===== config.mk =====
export PLATFORM = asap7
export DESIGN_NAME = rtc_timekeeper_flat
export DESIGN_NICKNAME = d
export VERILOG_FILES = /design/src/rtl/rtc_timekeeper_if.sv /design/src/rtl/rtc_timekeeper.sv /design/src/flat_wrapper.sv
export SDC_FILE = /design/constraint.sdc
export NUM_CORES = 1
export LEC_CHECK = 0
export ABC_AREA = 1
export BUFFER_PORTS_ARGS = -buffer_cell BUFx2_ASAP7_75t_R
export CAP_MARGIN = 20
export CORE_MARGIN = 0.5
export CORE_UTILIZATION = 50
export CORNER = TC
export CTS_CLUSTER_SIZE = 28
export DETAILED_ROUTE_END_ITERATION = 12
export HOLD_SLACK_MARGIN = 2.0
export PLACE_DENSITY = 0.82
export SLEW_MARGIN = 30
export SYNTH_ARGS = -nofsm -noshare
export SYNTH_HDL_FRONTEND = slang
export SYNTH_SLANG_ARGS = --single-unit

===== constraint.sdc =====
# times in ps, capacitances in fF
create_clock -name clk_i -period 500 [get_ports clk_i]
set_clock_uncertainty 5 [all_clocks]
set_input_delay 0 -clock clk_i [delete_from_list [all_inputs] [get_ports clk_i]]
set_output_delay 0 -clock clk_i [all_outputs]
set_load 3 [all_outputs]

===== src/rtl/rtc_timekeeper_if.sv =====
// Control/load/alarm inputs and time/pulse outputs of the RTC timekeeper.
// The master side drives the controls; the slave side (the timekeeper) drives time and pulses.
interface rtc_timekeeper_if;
  logic       run;
  logic       mode_12h;
  logic       load;
  logic [5:0] set_hr;
  logic [6:0] set_min;
  logic [6:0] set_sec;
  logic       alarm_en;
  logic [5:0] alarm_hr;
  logic [6:0] alarm_min;
  logic [5:0] hr;
  logic [6:0] min;
  logic [6:0] sec;
  logic       pm;
  logic       sec_tick;
  logic       day_tick;
  logic       alarm;
  logic       load_err;

  modport master (
    output run, mode_12h, load, set_hr, set_min, set_sec, alarm_en, alarm_hr, alarm_min,
    input  hr, min, sec, pm, sec_tick, day_tick, alarm, load_err
  );

  modport slave (
    input  run, mode_12h, load, set_hr, set_min, set_sec, alarm_en, alarm_hr, alarm_min,
    output hr, min, sec, pm, sec_tick, day_tick, alarm, load_err
  );
endinterface


===== src/rtl/rtc_timekeeper.sv =====
// Synchronous time-of-day counter with prescaler, checked load, 12/24h display and alarm.
// Pulses are registered (one cycle after the causing edge); no backpressure, inputs sampled every cycle.
module rtc_timekeeper #(
  parameter int TICKS_PER_SEC = 1000
) (
  input  logic            clk_i,
  input  logic            rst_ni,
  rtc_timekeeper_if.slave bus
);
  localparam int PW = (TICKS_PER_SEC > 1) ? $clog2(TICKS_PER_SEC) : 1;
  localparam logic [PW-1:0] TERM = PW'(TICKS_PER_SEC - 1);

  logic [PW-1:0] presc_q, presc_d;
  logic [5:0]    hr_q, hr_d;
  logic [6:0]    min_q, min_d;
  logic [6:0]    sec_q, sec_d;
  logic          sec_tick_q, sec_tick_d;
  logic          day_tick_q, day_tick_d;
  logic          alarm_q, alarm_d;
  logic          load_err_q, load_err_d;

  logic          sec_wrap, min_wrap, hr_wrap;
  logic [5:0]    hr_n;
  logic [6:0]    min_n, sec_n;
  logic          load_ok;
  logic [5:0]    hr_disp;
  logic          pm_disp;

  assign sec_wrap = (sec_q == 7'd59);
  assign min_wrap = (min_q == 7'd59);
  assign hr_wrap  = (hr_q == 6'd23);

  // Time one second ahead of the current state
  assign sec_n = sec_wrap ? 7'd0 : sec_q + 7'd1;
  assign min_n = sec_wrap ? (min_wrap ? 7'd0 : min_q + 7'd1) : min_q;
  assign hr_n  = (sec_wrap && min_wrap) ? (hr_wrap ? 6'd0 : hr_q + 6'd1) : hr_q;

  assign load_ok = (bus.set_hr < 6'd24) && (bus.set_min < 7'd60) && (bus.set_sec < 7'd60);

  always_comb begin
    presc_d    = presc_q;
    hr_d       = hr_q;
    min_d      = min_q;
    sec_d      = sec_q;
    sec_tick_d = 1'b0;
    day_tick_d = 1'b0;
    alarm_d    = 1'b0;
    load_err_d = 1'b0;
    if (bus.load) begin
      // A load cycle always swallows a pending tick, accepted or not
      if (load_ok) begin
        hr_d    = bus.set_hr;
        min_d   = bus.set_min;
        sec_d   = bus.set_sec;
        presc_d = '0;
      end else begin
        load_err_d = 1'b1;
      end
    end else if (bus.run) begin
      if (presc_q == TERM) begin
        presc_d    = '0;
        hr_d       = hr_n;
        min_d      = min_n;
        sec_d      = sec_n;
        sec_tick_d = 1'b1;
        day_tick_d = sec_wrap && min_wrap && hr_wrap;
        alarm_d    = bus.alarm_en && (hr_n == bus.alarm_hr) && (min_n == bus.alarm_min)
                     && (sec_n == 7'd0);
      end else begin
        presc_d = presc_q + PW'(1);
      end
    end
  end

  always_ff @(posedge clk_i) begin
    if (!rst_ni) begin
      presc_q    <= '0;
      hr_q       <= '0;
      min_q      <= '0;
      sec_q      <= '0;
      sec_tick_q <= 1'b0;
      day_tick_q <= 1'b0;
      alarm_q    <= 1'b0;
      load_err_q <= 1'b0;
    end else begin
      presc_q    <= presc_d;
      hr_q       <= hr_d;
      min_q      <= min_d;
      sec_q      <= sec_d;
      sec_tick_q <= sec_tick_d;
      day_tick_q <= day_tick_d;
      alarm_q    <= alarm_d;
      load_err_q <= load_err_d;
    end
  end

  always_comb begin
    hr_disp = hr_q;
    pm_disp = 1'b0;
    if (bus.mode_12h) begin
      pm_disp = (hr_q >= 6'd12);
      if (hr_q == 6'd0) begin
        hr_disp = 6'd12;
      end else if (hr_q > 6'd12) begin
        hr_disp = hr_q - 6'd12;
      end
    end
  end

  assign bus.hr       = hr_disp;
  assign bus.pm       = pm_disp;
  assign bus.min      = min_q;
  assign bus.sec      = sec_q;
  assign bus.sec_tick = sec_tick_q;
  assign bus.day_tick = day_tick_q;
  assign bus.alarm    = alarm_q;
  assign bus.load_err = load_err_q;
endmodule


===== src/flat_wrapper.sv =====
// flat-port wrapper written by rule: the top's interface ports become plain ports
module rtc_timekeeper_flat 
#(
  parameter int TICKS_PER_SEC = 1000
)
  (clk_i, rst_ni, bus_run, bus_mode_12h, bus_load, bus_set_hr, bus_set_min, bus_set_sec, bus_alarm_en, bus_alarm_hr, bus_alarm_min, bus_hr, bus_min, bus_sec, bus_pm, bus_sec_tick, bus_day_tick, bus_alarm, bus_load_err);
  rtc_timekeeper_if bus_i ();
  input  logic clk_i;
  input  logic rst_ni;
  input wire logic [$bits(bus_i.run)-1:0] bus_run;
  input wire logic [$bits(bus_i.mode_12h)-1:0] bus_mode_12h;
  input wire logic [$bits(bus_i.load)-1:0] bus_load;
  input wire logic [$bits(bus_i.set_hr)-1:0] bus_set_hr;
  input wire logic [$bits(bus_i.set_min)-1:0] bus_set_min;
  input wire logic [$bits(bus_i.set_sec)-1:0] bus_set_sec;
  input wire logic [$bits(bus_i.alarm_en)-1:0] bus_alarm_en;
  input wire logic [$bits(bus_i.alarm_hr)-1:0] bus_alarm_hr;
  input wire logic [$bits(bus_i.alarm_min)-1:0] bus_alarm_min;
  output wire logic [$bits(bus_i.hr)-1:0] bus_hr;
  output wire logic [$bits(bus_i.min)-1:0] bus_min;
  output wire logic [$bits(bus_i.sec)-1:0] bus_sec;
  output wire logic [$bits(bus_i.pm)-1:0] bus_pm;
  output wire logic [$bits(bus_i.sec_tick)-1:0] bus_sec_tick;
  output wire logic [$bits(bus_i.day_tick)-1:0] bus_day_tick;
  output wire logic [$bits(bus_i.alarm)-1:0] bus_alarm;
  output wire logic [$bits(bus_i.load_err)-1:0] bus_load_err;
  assign bus_i.run = bus_run;
  assign bus_i.mode_12h = bus_mode_12h;
  assign bus_i.load = bus_load;
  assign bus_i.set_hr = bus_set_hr;
  assign bus_i.set_min = bus_set_min;
  assign bus_i.set_sec = bus_set_sec;
  assign bus_i.alarm_en = bus_alarm_en;
  assign bus_i.alarm_hr = bus_alarm_hr;
  assign bus_i.alarm_min = bus_alarm_min;
  assign bus_hr = bus_i.hr;
  assign bus_min = bus_i.min;
  assign bus_sec = bus_i.sec;
  assign bus_pm = bus_i.pm;
  assign bus_sec_tick = bus_i.sec_tick;
  assign bus_day_tick = bus_i.day_tick;
  assign bus_alarm = bus_i.alarm;
  assign bus_load_err = bus_i.load_err;
  rtc_timekeeper #(.TICKS_PER_SEC(TICKS_PER_SEC)) u_core (.clk_i(clk_i), .rst_ni(rst_ni), .bus(bus_i));
endmodule

# Word-level counts from Yosys, hierarchy flattened
# Index checks and enable logic that the tools add are counted.
# Widths: inputs -> output; s select.
totals:
  register_bits: 34
  inputBits: 39
  output_inout_bits: 25
classes:
  add_sub_neg: 5
  magnitude_cmp: 5
  n_eq_ne: 7
  n_mux: 27
  bitwise: 3
  reduce_logical: 16
op_table:
  columns: ["op", "n"]
  rows:
  - ["$mux 7", 11]
  - ["$mux 6", 9]
  - ["$mux 10", 4]
  - ["$add 7x1->7 const B", 2]
  - ["$eq 7x6->1 const B", 2]
  - ["$lt 7x6->1 const B", 2]
  - ["$add 10x1->10 const B", 1]
  - ["$eq 10x10->1 const B", 1]
  - ["$eq 7x7->1", 1]
  - ["$logic_and 1x1->1", 7]
  - ["$logic_not 7->1", 1]
  - ["$add 6x1->6 const B", 1]
  - ["$eq 6x5->1 const B", 1]
  - ["$eq 6x6->1", 1]
  - ["$ge 6x4->1 const B", 1]
  - ["$gt 6x4->1 const B", 1]
  - ["$logic_not 6->1", 1]
  - ["$lt 6x5->1 const B", 1]
  - ["$sub 6x4->6 const B", 1]
  - ["$reduce_and 2->1", 2]
  - ["$reduce_bool 2->1", 2]
  - ["$reduce_or 4->1", 1]
  - ["$mux 1", 3]
  - ["$not 1->1", 3]
  - ["other kinds (3)", 3]

# Logic depth before layout (Yosys ltp)
# Gate-level depths: netlist (run 1).
logic_depth:
  ltp_word: 7
  ltp_mapped: 12

# Worst setup path after synthesis (run 1)
# OpenSTA, ideal clock, no wires.
synth_path:
  path_type: "register -> register"
  startpoint: "reg u_core.sec_q[0] (netlist: u_core.bus.sec[0])"
  endpoint: "reg u_core.alarm_q (netlist: u_core.bus.alarm)"
  arrival_ps: 301.0
  t_required_ps: 474.3
  setup_slack_ps: 173.3
  path_stages_with_launch: 12
  n_path_buf: 0
  period_less_slack_ps: 326.7
  cell_sequence: "DFFHQNx1 > NOR2x2 > NAND2x2 > NOR2x2 > NAND2x2 > XOR2x1 > INVx2 > NAND2x1 > NAND2x1 > NOR2x1 > NAND2x1 > NOR3x1"
synth_between:
  elab_chain_cells: 7
synth_lines:
  columns: ["element", "line_no", "rtl"]
  rows:
  - ["from (decl)", "rtc_timekeeper.sv:16", "logic [6:0] sec_q, sec_d;"]
  - ["from (signal assigned)", "rtc_timekeeper.sv:80", "sec_q <= '0;"]
  - ["from (signal assigned)", "rtc_timekeeper.sv:89", "sec_q <= sec_d;"]
  - ["parallel branches: the longest is 6 deep, another holds $add 7x1->7", null, null]
  - ["$logic_and 1x1->1 (*)", "rtc_timekeeper.sv:68", "&& (sec_n == 7'd0);"]
  - ["to (signal assigned)", "rtc_timekeeper.sv:92", "alarm_q <= alarm_d;"]
  - ["to (decl)", "rtc_timekeeper.sv:19", "logic alarm_q, alarm_d;"]
# Mark *: on every way between the ends.
# A chain may end at the register's enable or synchronous reset.

# Worst setup path in the final report (run 1)
# Same ends and word-level chain as after synthesis.

==> qor.yml, run 1 <==
layout_common_cells: "120 x BUFx2, 53 x INVx1, 52 x NAND2x1"
synth_fa_ha_area_share_pct: 0
start_util_pct: 50.8
synth_comb_area_leader: "simple AND/OR/NAND/NOR gates"
cts.path.max_buffers: 2
p_leak_nw: 44.7
final.period_utilization_pct: 81.4
hold_viol: 0
finalInstanceArea_um2: 55.1
cp-start-kind: "flip-flop"
die_y_um: 10.5
n_antenna_cell: 0
dr.pass1.iters: 2
place_area_um2: 50.7
die_area_um2: 111
synthSimpleGateAreaFrac_pct: 35.1
grt_pass1_vias: 3536
grt_pass1_wl_mm: 1.55
m2_usage_pct: 24.5
timing.fmax_mhz: 2460
wl_per_cell_um: 1.64
endpoint_kind: "flip-flop"
cts.sinks: 34
m4_usage_pct: 2.12
vias_per_cell: 6.52
slew_violations: 0
cts_buffers: 5
final_nets: 542
finalCriticalPeriod_ps: 407
hold_class: "input pin to flip-flop"
rows: 35
ctsRootBufferMaster: "BUFx2"
worstMarginPinSlew_ps: 142
synth_cells: 402
powerDensity_nw_per_um2: 3720
path_max_fanout: 16
post-cts-setup-buffer-count: 0
synth_xor_area_share_pct: 4.25
avgSynthCellArea_um2: 0.113
core-area_um2: 89.8
grtUsageTotal_pct: 10.7
clk_latency_ps: 53
timing.final.ws_setup_ps: 93.1
pre_cts_ws_ps: 119
worstPathArrival_ps: 444
gp_congestion: 0.594
synth_seq_cells: 34
ys_warn_count: 1
clkTransAtPathRegs_ps: 34
power.total_w: 0.000205
seqCellArea_um2: 9.91
h-tree-depth: 2
io_pins: 64
hpwl_um: 698
vdd_drop_max_mv: 1.24
fin_setup_tns_ps: 0
final_common_cell: "BUFx2"
synth_area_um2: 45.6
drv_cap: 0
antenna_left: 0
drt_iter0_markers: 55
multi_input_area_um2: 31.3
status: "complete, no violations"
overflow: 0
die_x_um: 10.5
drive_above_1_share_pct: 34.1
wirelength_um: 939
cts_tree: "done"
grt_max_degree: 24
synthDistinctLibCells: 29
syn_nets: 441
grt_util_m3_pct: 22.9
setup_viol: 0
slew_headroom_pct: 55.6
vias: 3740
numPortBuffers: 63
n_fill_cell: 479
area_delta_synth_final_pct: 20.9
ys_seq_area_share_pct: 21.7
drcViolationCount: 0
busiest_layer: "M2"
crit_type: "flip-flop to flip-flop"
synth_compound_area_share_pct: 29.2
rsz0062_at_grt: "no"
crit_required_ps: 537
==> cells in the mapped netlist <==
cell	n	area, um2
NAND2x1	52	4.55
NAND2x2	4	0.583
OR3x1	7	0.612
NOR2x2	8	1.17
AOI21x1	41	4.78
NOR2x1	35	3.06
INVx1	53	2.32
AO32x1	1	0.117
AND2x2	10	0.875
OR4x1	1	0.102
AOI221x1	2	0.408
XNOR2x2	2	0.321
XOR2x2	9	1.44
OAI22x1	1	0.146
AO21x1	36	3.15
BUFx3	3	0.262
BUFx4f	2	0.233
OA21x2	9	0.919
NOR3x1	12	1.92
INVx3	1	0.0729
XOR2x1	1	0.175
BUFx2	17	1.24
AOI211x1	3	0.525
INVx2	5	0.292
OAI21x1	28	3.27
DFFHQNx1	34	9.91
NAND3x1	12	1.92
AND4x1	5	0.510
AND3x1	8	0.700
==> power by group <==
group          switching, W  internal (W)
Clock             0.0000278     0.0000241
Combinational     0.0000342     0.0000292
Sequential       0.00000593     0.0000837
==> worst max-delay path, stage by stage (launching register included) <==
cell      delay, ps
DFFHQNx1         82
NOR2x2           36
NAND2x2          32
NOR2x2           47
NAND2x2          52
XOR2x1           38
INVx2            13
NAND2x1          14
NAND2x1          12
NOR2x1           13
NAND2x1          12
NOR3x1           13
BUFx2            19
==> area by class of cell <==
type,instances,area share [%]
Inverter,59,4.87
Clock buffer,8,1.37
Tap cell,70,3.70
Multi-Input combinational cell,287,56.7
Timing Repair Buffer,116,15.4
Sequential cell,34,18.0
==> final timing paths <==
path / from / endpoint / slack [ps] / cells after the start
setup reg to reg: u_core.bus.sec[0] / u_core.bus.alarm / 93 / 12
setup / recovery: u_core.bus.sec[0] / u_core.bus.alarm / 93 / 12
hold reg to reg: u_core.presc_q[6] / u_core.presc_q[6] / 60 / 1
hold / removal: bus_alarm_min[5] / u_core.bus.alarm / 7 / 7
==> routing by layer <==
metal,share of wire (%),wire length [um]
M5,2.7,25
M7,0,0
M2,38,353
M3,51,477
M4,8.8,83
M6,0,0
==> cells by family after synthesis <==
group	after synthesis
AND/OR/NAND/NOR	154
AO/OA/AOI/OAI	121
buffers and inverters	81
flip-flops	34
XOR/XNOR	12
==> stage by stage <==
step / std cells / util, % / hold WS [ps]
6_report: 574 / 61.4 / 6.90
5_1_grt: 574 / 61.4 / 4.46
4_1_cts: 574 / 61.4 / 5.67
3_5_place_dp: 515 / 56.4 / 22.9
3_3_place_gp: 515 / 56.4 / 21.8
2_1_floorplan: 402 / - / 2.84
==> registers in the layout (all words and copies together) (netlist names) <==
signal               flops
u_core.presc_q          10
u_core.bus.min           7
u_core.bus.sec           7
u_core.hr_q              6
u_core.bus.alarm         1
u_core.bus.day_tick      1
u_core.bus.load_err      1
u_core.bus.sec_tick      1
==> timing repair <==
action                                  in CTS  in global routing
endpoints found under the setup margin       0                  0
endpoints found under the hold margin       28                  0
hold buffers                                51                  0
gates resized for setup                      0                  0
No activity file was read; power rests on OpenSTA's default activity.
==> inputs of run 2 (changes only) <==
Clock period 500 ps to 420 ps, I/O delays scaled along.
==> run 2 against run 1 <==
Clock power up 65%. First-iteration DRC count down 5.5%. Global-route usage up 0.053 points. Register-to-register slack worse by 64 ps. Combinational power up 19%. Core utilization up 0.50 points. Critical path depth unchanged. Count of clock-buffer cells in the layout unchanged. Critical endpoint unchanged.
==> qor.yml, run 2 (same netlist as run 1, synthesis figures left out) <==
dr.pass1.iters: 4  # +2
whs_path_depth: 4  # -3
drcViolationCount: 0  # unchanged
grt_max_degree: 24  # unchanged
powerDensity_nw_per_um2: 4810  # +30%
cts_resized: 0  # unchanged
r2r_slack_ps: 29  # -64 ps
status: "complete, no violations"
hold_viol: 0  # unchanged
setup_viol: 0  # unchanged
start_util_pct: 50.8  # unchanged
final_nets: 543  # +0.18%
regMostFlops: "u_core.presc_q"
hpwl_um: 707  # +1.2%
io_pins: 64  # unchanged
rows: 35  # unchanged
worstMarginPinSlew_ps: 144  # +2.26 ps
clkTransAtPathRegs_ps: 37  # +3 ps
r2r_start: "u_core.bus.sec[0]"
overflow: 0  # unchanged
drt_iter0_markers: 52  # -5.5%
cts_tree: "done"
cp-start-kind: "flip-flop"
p_leak_nw: 45.5  # +1.9%
grt_pass1_wl_mm: 1.58  # +2.0%
core-area_um2: 89.8  # unchanged
largest_reg_flops: 10  # unchanged
cts.path.max_buffers: 2  # unchanged
area_delta_synth_final_pct: 21.9
final_common_cell: "BUFx2"
n_antenna_cell: 0  # unchanged
wirelength_um: 938  # -0.11%
rsz0062_at_grt: "no"
h-tree-depth: 2  # unchanged
crit_type: "flip-flop to flip-flop"
hold_class: "input pin to flip-flop"
finalCriticalPeriod_ps: 391  # -16.2 ps
wl_per_cell_um: 1.63  # -0.28%
slowest_stage: "DFFHQNx1"
grt_pass1_vias: 3590  # +1.5%
path_cells: "NOR2x2 > NAND2x2 > NOR2x2 > BUFx3 > NAND3x1 > NOR2x1 > NOR2x1 > AOI21x1 > NAND3x1 > BUFx2 > NOR3x1 > BUFx2"
die_y_um: 10.5  # unchanged
reg2reg_depth: 12  # unchanged
numPortBuffers: 63  # unchanged
antenna_left: 0  # unchanged
drv_cap: 0  # unchanged
slowest_delay_ps: 82  # about the same
holdWs_ps: 2.68  # -4.23 ps
endpoint_kind: "flip-flop"
slew_headroom_pct: 54.9  # -0.71 points
path_max_fanout: 12  # -4
drive_above_1_share_pct: 34.3  # +0.13 points
worstHoldStart: "rst_ni"
cts.sinks: 34  # unchanged
ctsRootBufferMaster: "BUFx2"
timing.fmax_mhz: 2560  # +4.1%
die_area_um2: 111  # unchanged
worstPathArrival_ps: 440  # -4 ps
clk_latency_ps: 55  # +2 ps
worst-path-buf-inv: 3  # +1
cts_buffers: 5  # unchanged
vias_per_cell: 6.46  # -0.89%
timing.rr.end: "u_core.bus.alarm"
utilization_pct: 61.9  # +0.50 points
grtUsageTotal_pct: 10.8  # +0.053 points
cp_top_family: "simple AND/OR/NAND/NOR gates"
cp.depth: 12  # unchanged
min_to: "u_core.bus.sec_tick"
fin_setup_tns_ps: 0  # unchanged
die_x_um: 10.5  # unchanged
final.period_utilization_pct: 93.0  # +12 points
gp_congestion: 0.584  # -1.6%
layout_common_cells: "119 x BUFx2, 53 x INVx1, 52 x NAND2x1"
crit_required_ps: 470  # -67 ps
vdd_drop_max_mv: 2.36  # +91%
vias: 3713  # -0.72%
slew_violations: 0  # unchanged
[run 2: cell types whose count changed in the layout (fill, tap and decap cells not counted)]
cell / before / now
BUFx3: 2 / 3
BUFx2: 120 / 119
BUFx24: 0 / 1
[run 2: how the worst max path moves through the flow]
stage / from / end / slack (ps)
2_1_floorplan: u_core.bus.sec[0] / u_core.bus.alarm / 93
3_3_place_gp: u_core.bus.sec[0] / u_core.bus.alarm / 65
3_5_place_dp: u_core.bus.sec[0] / u_core.bus.alarm / 56
4_1_cts: u_core.bus.sec[0] / u_core.bus.alarm / 33
5_1_grt: u_core.bus.sec[0] / u_core.bus.alarm / 15
6_report: u_core.bus.sec[0] / u_core.bus.alarm / 29
[run 2: area by class of cell]
class / instances / area [um2]
inverter: 59 / 2.68
timing repair buffer: 117 / 8.57
tap: 70 / 2.04
sequential: 34 / 9.91
clock buffer: 8 / 1.12
fill: 461 / 34.2
multi-input combinational: 287 / 31.3
[run 2: what timing repair did]
item / 4_1_cts / 5_1_grt
endpoints found under the hold margin: 29 / 0
hold buffers: 51 / 0
setup buffers: 0 / 0
[run 2: worst reg2reg max path, stage by stage (launching register included)]
cell and delay [ps]:
DFFHQNx1 82, NOR2x2 36, NAND2x2 32, NOR2x2 39, BUFx3 42, NAND3x1 21, NOR2x1 23, NOR2x1 25
AOI21x1 15, NAND3x1 16, BUFx2 22, NOR3x1 13, BUFx2 20
[run 2: layer usage]
| metal | vias to the layer above | routed length [um] | track usage [%] |
|---|---|---|---|
| M7 | - | 0 | 0 |
| M3 | 209 | 484 | 22.7 |
| M6 | 0 | 0 | 0 |
| M1 | 1508 | - | - |
| M5 | 0 | 19 | 2.08 |
| M4 | 41 | 80 | 1.72 |
| M2 | 1955 | 354 | 25.5 |
[run 2: per-stage QoR]
step	instances	power, W	setup slack, ps	area [um2]
floorplan	402	0.000164	93.3	45.6
global placement	516	0.000177	65.5	50.8
detailed placement	516	0.000178	56.4	50.8
CTS	575	0.000267	33.4	55.6
global route	575	0.000276	15.2	55.6
finish	575	0.000268	29.3	55.6
[run 2: report_power, final]
part           internal (W)  switching, W
combinational     0.0000347     0.0000406
clock             0.0000499     0.0000356
sequential        0.0000996    0.00000714
total              0.000184     0.0000834
